[config.mk]
export PLATFORM = ihp-sg13g2
export DESIGN_NAME = serial_adder_ctrl
export DESIGN_NICKNAME = d
export VERILOG_FILES = /design/src/rtl/serial_adder_ctrl.sv
export SDC_FILE = /design/constraint.sdc
export NUM_CORES = 1
export LEC_CHECK = 0
export BUFFER_PORTS_ARGS = -buffer_cell sg13g2_buf_1
export CORE_UTILIZATION = 39
export DETAILED_ROUTE_END_ITERATION = 6
export SLEW_MARGIN = 20
export SYNTH_ARGS = -nofsm -noshare
export SYNTH_HDL_FRONTEND = slang
export SYNTH_SLANG_ARGS = --single-unit
export TNS_END_PERCENT = 5
[constraint.sdc]
create_clock -name clk -period 1.15 [get_ports clk]
set_input_delay 0.23 -clock clk [delete_from_list [all_inputs] [get_ports clk]]
set_output_delay 0.23 -clock clk [all_outputs]
set_load 0.005 [all_outputs]
[src/rtl/serial_adder_ctrl.sv]
// Bit-serial adder: one full_adder stepped LSB-first for WIDTH cycles with a registered carry,
// operands taken on a valid/ready input handshake and the result held for a valid/ready output.

module full_adder (
  input  logic a_i,
  input  logic b_i,
  input  logic ci_i,
  output logic s_o,
  output logic co_o
);
  assign s_o  = a_i ^ b_i ^ ci_i;
  assign co_o = (a_i & b_i) | (ci_i & (a_i ^ b_i));
endmodule

// state | meaning
// IDLE  | waiting for operands, in_ready high
// RUN   | one adder bit per cycle, LSB first
// DONE  | result held until out_ready
module serial_adder_ctrl #(
  parameter int WIDTH = 8
) (
  input  logic             clk,
  input  logic             rst_n,
  input  logic             in_valid,
  output logic             in_ready,
  input  logic [WIDTH-1:0] a,
  input  logic [WIDTH-1:0] b,
  input  logic             cin,
  output logic             out_valid,
  input  logic             out_ready,
  output logic [WIDTH-1:0] sum,
  output logic             cout,
  output logic             busy
);
  localparam int CW = (WIDTH > 1) ? $clog2(WIDTH) : 1;
  localparam logic [CW-1:0] LAST = CW'(WIDTH - 1);

  typedef enum logic [1:0] {S_IDLE, S_RUN, S_DONE} state_t;

  state_t           state_q, state_d;
  logic [WIDTH-1:0] a_sh_q, b_sh_q, res_sh_q, sum_q;
  logic [WIDTH-1:0] res_next;
  logic             carry_q, cout_q;
  logic [CW-1:0]    cnt_q;
  logic             fa_s, fa_co;

  full_adder u_fa (
    .a_i  (a_sh_q[0]),
    .b_i  (b_sh_q[0]),
    .ci_i (carry_q),
    .s_o  (fa_s),
    .co_o (fa_co)
  );

  // the new bit enters at the MSB so after WIDTH steps the LSB sits at bit 0
  generate
    if (WIDTH == 1) begin : g_w1
      assign res_next = fa_s;
    end else begin : g_wn
      assign res_next = {fa_s, res_sh_q[WIDTH-1:1]};
    end
  endgenerate

  always_ff @(posedge clk) begin
    if (!rst_n) state_q <= S_IDLE;
    else        state_q <= state_d;
  end

  always_comb begin
    state_d = state_q;
    case (state_q)
      S_IDLE:  if (in_valid) state_d = S_RUN;
      S_RUN:   if (cnt_q == LAST) state_d = S_DONE;
      S_DONE:  if (out_ready) state_d = S_IDLE;
      default: state_d = S_IDLE;
    endcase
  end

  always_comb begin
    in_ready  = (state_q == S_IDLE);
    busy      = (state_q == S_RUN);
    out_valid = (state_q == S_DONE);
  end

  always_ff @(posedge clk) begin
    if (!rst_n) begin
      a_sh_q   <= '0;
      b_sh_q   <= '0;
      res_sh_q <= '0;
      carry_q  <= 1'b0;
      cnt_q    <= '0;
      sum_q    <= '0;
      cout_q   <= 1'b0;
    end else begin
      case (state_q)
        S_IDLE: begin
          if (in_valid) begin
            a_sh_q  <= a;
            b_sh_q  <= b;
            carry_q <= cin;
            cnt_q   <= '0;
          end
        end
        S_RUN: begin
          res_sh_q <= res_next;
          a_sh_q   <= a_sh_q >> 1;
          b_sh_q   <= b_sh_q >> 1;
          carry_q  <= fa_co;
          if (cnt_q == LAST) begin
            sum_q  <= res_next;
            cout_q <= fa_co;
          end else begin
            cnt_q  <= cnt_q + CW'(1);
          end
        end
        default: ;
      endcase
    end
  end

  assign sum  = sum_q;
  assign cout = cout_q;
endmodule
==> key figures <==
Global routing
  • GRT Resource Usage Total: roughly 4.6%
  • Pin count of the biggest net entering global routing: 9
  • First-pass GRT wire length: slightly above 8 mm
  • Sum of overflow across all layers after global routing: 0
  • Initial antenna violation count: 0
  • Number of global-route vias before repair: 1,347

Floorplan
  • DIE HEIGHT: roughly 130 um
  • Overall die width: roughly 130 um
  • N_taps: 0
  • Total die area: ~17,000 sq um
  • Number of rows in the core area: 24
  • Starting utilization of the core area: 40.8%
  • Top Ports: 33
  • Area of the core: roughly 8500 sq um

Setup path
  • Endpoint kind of the worst setup timing path: flip-flop
  • Slowest cell on crit path: sg13g2_mux2_2
  • Data required time of the worst path: between 1 and 1.5 ns
  • Startpoint type of the worst setup path: flip-flop
  • Peak fanout along the critical path: 7
  • Longest individual stage delay on the worst path: around 0.21 ns
  • CP arrival: roughly 1.2 ns
  • Sequence of cells on the critical path: nand2b_2, buf_1, buf_2, mux2_2, mux2_1, and2_1
  • Setup CP Type: reg2reg

Pwr
  • Total power per unit cell area: between 600 and 700 nW/um^2
  • Leak: 289 nW
  • Maximum vdd ir drop: around 4000 uV

Synthesis
  • Largest cells by area after synthesis: sg13g2_dfrbpq_1 (54%), sg13g2_mux2_1 (17%), sg13g2_and2_1 (7.6%)
  • Share of the yosys chip area belonging to registers: 53.7%
  • Post-synthesis instance total: ~160
  • Synth top cells by count: sg13g2_dfrbpq_1 (38), sg13g2_mux2_1 (32), sg13g2_and2_1 (29)
  • Leading cell type by number of instances after synthesis: sg13g2_dfrbpq_1
  • Most used flip-flop cell after synthesis: sg13g2_dfrbpq_1
  • Yosys top cell area share: between 50% and 60%
  • Cell type with the largest total area after synthesis: sg13g2_dfrbpq_1
  • Mean area per synthesized cell: about 21 sq um
  • Number of distinct library cells after synthesis: 26
  • Number of storage elements in the synthesis netlist: 38
  • Cell area after technology mapping: between 3000 and 4000 sq um
  • Yosys warning total: 1

Clocking
  • Clock tree from TritonCTS: built
  • Clock slew seen by the registers of the worst setup and hold paths: roughly 0.040 ns
  • Num CTS Buffers: 9
  • Total clock sinks: 38
  • Clock latency on the worst-skew pair: between 0.2 and 0.25 ns
  • Hold buffers post-CTS: 0
  • Maximum clock insertion buffer count: 2
  • Clock tree root driver cell: sg13g2_buf_4
  • Maximum level of the CTS H-tree: 3

Finish
  • Number of diodes added for antenna fixing: 0
  • Number of nets at the end of the flow: ~280
  • Utilization after layout: 49.1%
  • Fraction of final layout cells sized beyond drive strength 1: between 10 and 15%
  • Area growth from synthesis to final layout: 20.4%

Run status
  • Run status: complete, no violations

Timing
  • Clk_skew: about 0.0025 ns
  • Final setup fails: 0
  • Achievable frequency: 0.967 GHz
  • Final setup TNS: 0 ns
  • RSZ-0062 raised after global routing: false
  • Ratio of final minimum period to clock period: between 80% and 90%
  • Tightest hold margin: roughly 0.19 ns
  • Number of max-fanout violations in the final report: 0
  • Remaining max-slew budget at the tightest pin: 93.2%
  • Max Transition Viols Final: 0
  • Min cycle time layout: around 1.0 ns
  • Slew at the pin with the worst max-slew slack: approximately 0.17 ns
  • Number of hold violations in the final report: 0

Min path
  • Hold Path Class: in2reg

Placed design
  • GPL Wtd Cong: between 0.4 and 0.5
  • Post-DP HPWL: 3.76 mm
  • Number of buffer cells added on primary ports: 32

Route
  • Residual DRC count: 0
  • Avg Vias per Cell: between 4 and 5
  • Detailed router's first-iteration violation count: 54
  • Post-route antenna net violation count: 0
  • Detailed-route wire length per cell: approximately 20 um
  • First drt pass iteration count: 4
  • Sum of routed wire length over all layers: 4.98 mm
  • Via Count: between 1,000 and 1,500

Flow run
  • Reported max-cap violation count: 0
final timing paths:
kind,start,endpoint,slack [ns],depth (start not counted)
setup / recovery,state_q[1]$_SDFFE_PN0P_,b_sh_q[1]$_SDFFE_PN0P_,0.12,6
hold / removal,a[7],a_sh_q[7]$_SDFFE_PN0P_,0.19,3
setup reg to reg,state_q[1]$_SDFFE_PN0P_,b_sh_q[1]$_SDFFE_PN0P_,0.12,6
hold reg to reg,res_sh_q[7]$_SDFFE_PN0P_,res_sh_q[7]$_SDFFE_PN0P_,0.32,2
power by group:
part / internal (W) / switching (W) / total (W)
Clock: 0.000292 / 0.000296 / 0.000588
Sequential: 0.00185 / 0.0000202 / 0.00187
Combinational: 0.000133 / 0.0000933 / 0.000226
Total: 0.00227 / 0.000410 / 0.00268
metrics by stage:
step / total power, W / setup slack, ns / cells / cell area (sq um)
after global routing: 0.00279 / 0.0214 / 254 / 4170
final: 0.00268 / 0.116 / 254 / 4170
after global placement: 0.00211 / 0.143 / 240 / 4010
after detailed placement: 0.00211 / 0.130 / 240 / 4010
after CTS: 0.00271 / 0.0564 / 251 / 4150
after floorplan: 0.00206 / 0.172 / 201 / 3730
state kept, by name (all words and copies together), names as in the netlist:
signal / count
cnt_q: 3
a_sh_q: 8
state_q: 2
res_sh_q: 7
carry_q: 1
sum: 8
b_sh_q: 8
cout: 1
layout by cell type (no fill, tap or decap), types with 2 or more instances in the layout:
master / instances
sg13g2_and2_1: 29
sg13g2_a21oi_1: 5
sg13g2_buf_8: 2
sg13g2_mux2_2: 10
sg13g2_inv_1: 7
sg13g2_o21ai_1: 8
sg13g2_dfrbpq_1: 38
sg13g2_a22oi_1: 2
sg13g2_buf_2: 6
sg13g2_nor2b_1: 7
sg13g2_mux2_1: 32
sg13g2_buf_1: 43
sg13g2_xnor2_1: 2
sg13g2_buf_4: 10
sg13g2_nand2_1: 4
sg13g2_tiehi: 38
sg13g2_a21o_1: 2
layer usage:
layer / vias up / wire (um) / GRT usage [%]
Metal5: - / 0 / 0
Metal4: 0 / 55 / 0
Metal3: 5 / 2060 / 7.06
Metal2: 482 / 2850 / 11.7
Metal1: 728 / - / -
layout make-up:
type | count | area, sq um
tie | 38 | 276
timing repair buffer | 52 | 428
clock inverter | 2 | 10.9
fill | 498 | 4320
inverter | 6 | 38.1
clock buffer | 9 | 131
multi-input combinational | 109 | 1420
sequential | 38 | 1860
kinds of logic (layout without fill, tap and decap cells):
kind of cell	count (synthesis)	in the layout	share of synthesized area, %
compound gates	18	18	5.18
mux	42	42	22.5
buf+inv	16	69	4.92
simple gates	47	47	12.6
other cells	1	38	0.210
xor+xnor	2	2	0.838
flops	38	38	53.7
critical path: cells and delay by family (launching register included):
| kind | cells | cell delay [ns] |
|---|---|---|
| AND/OR/NAND/NOR | 2 | 0.18 |
| multiplexers | 2 | 0.33 |
| flip-flops | 1 | 0.18 |
| buffers and inverters | 2 | 0.24 |
repair_timing:
item	CTS	global route
setup buffers	0	3
resized for setup	0	0
endpoints found under the setup margin	0	1
endpoints found under the hold margin	0	0
Note: power is estimated with default switching activity, not from simulation.
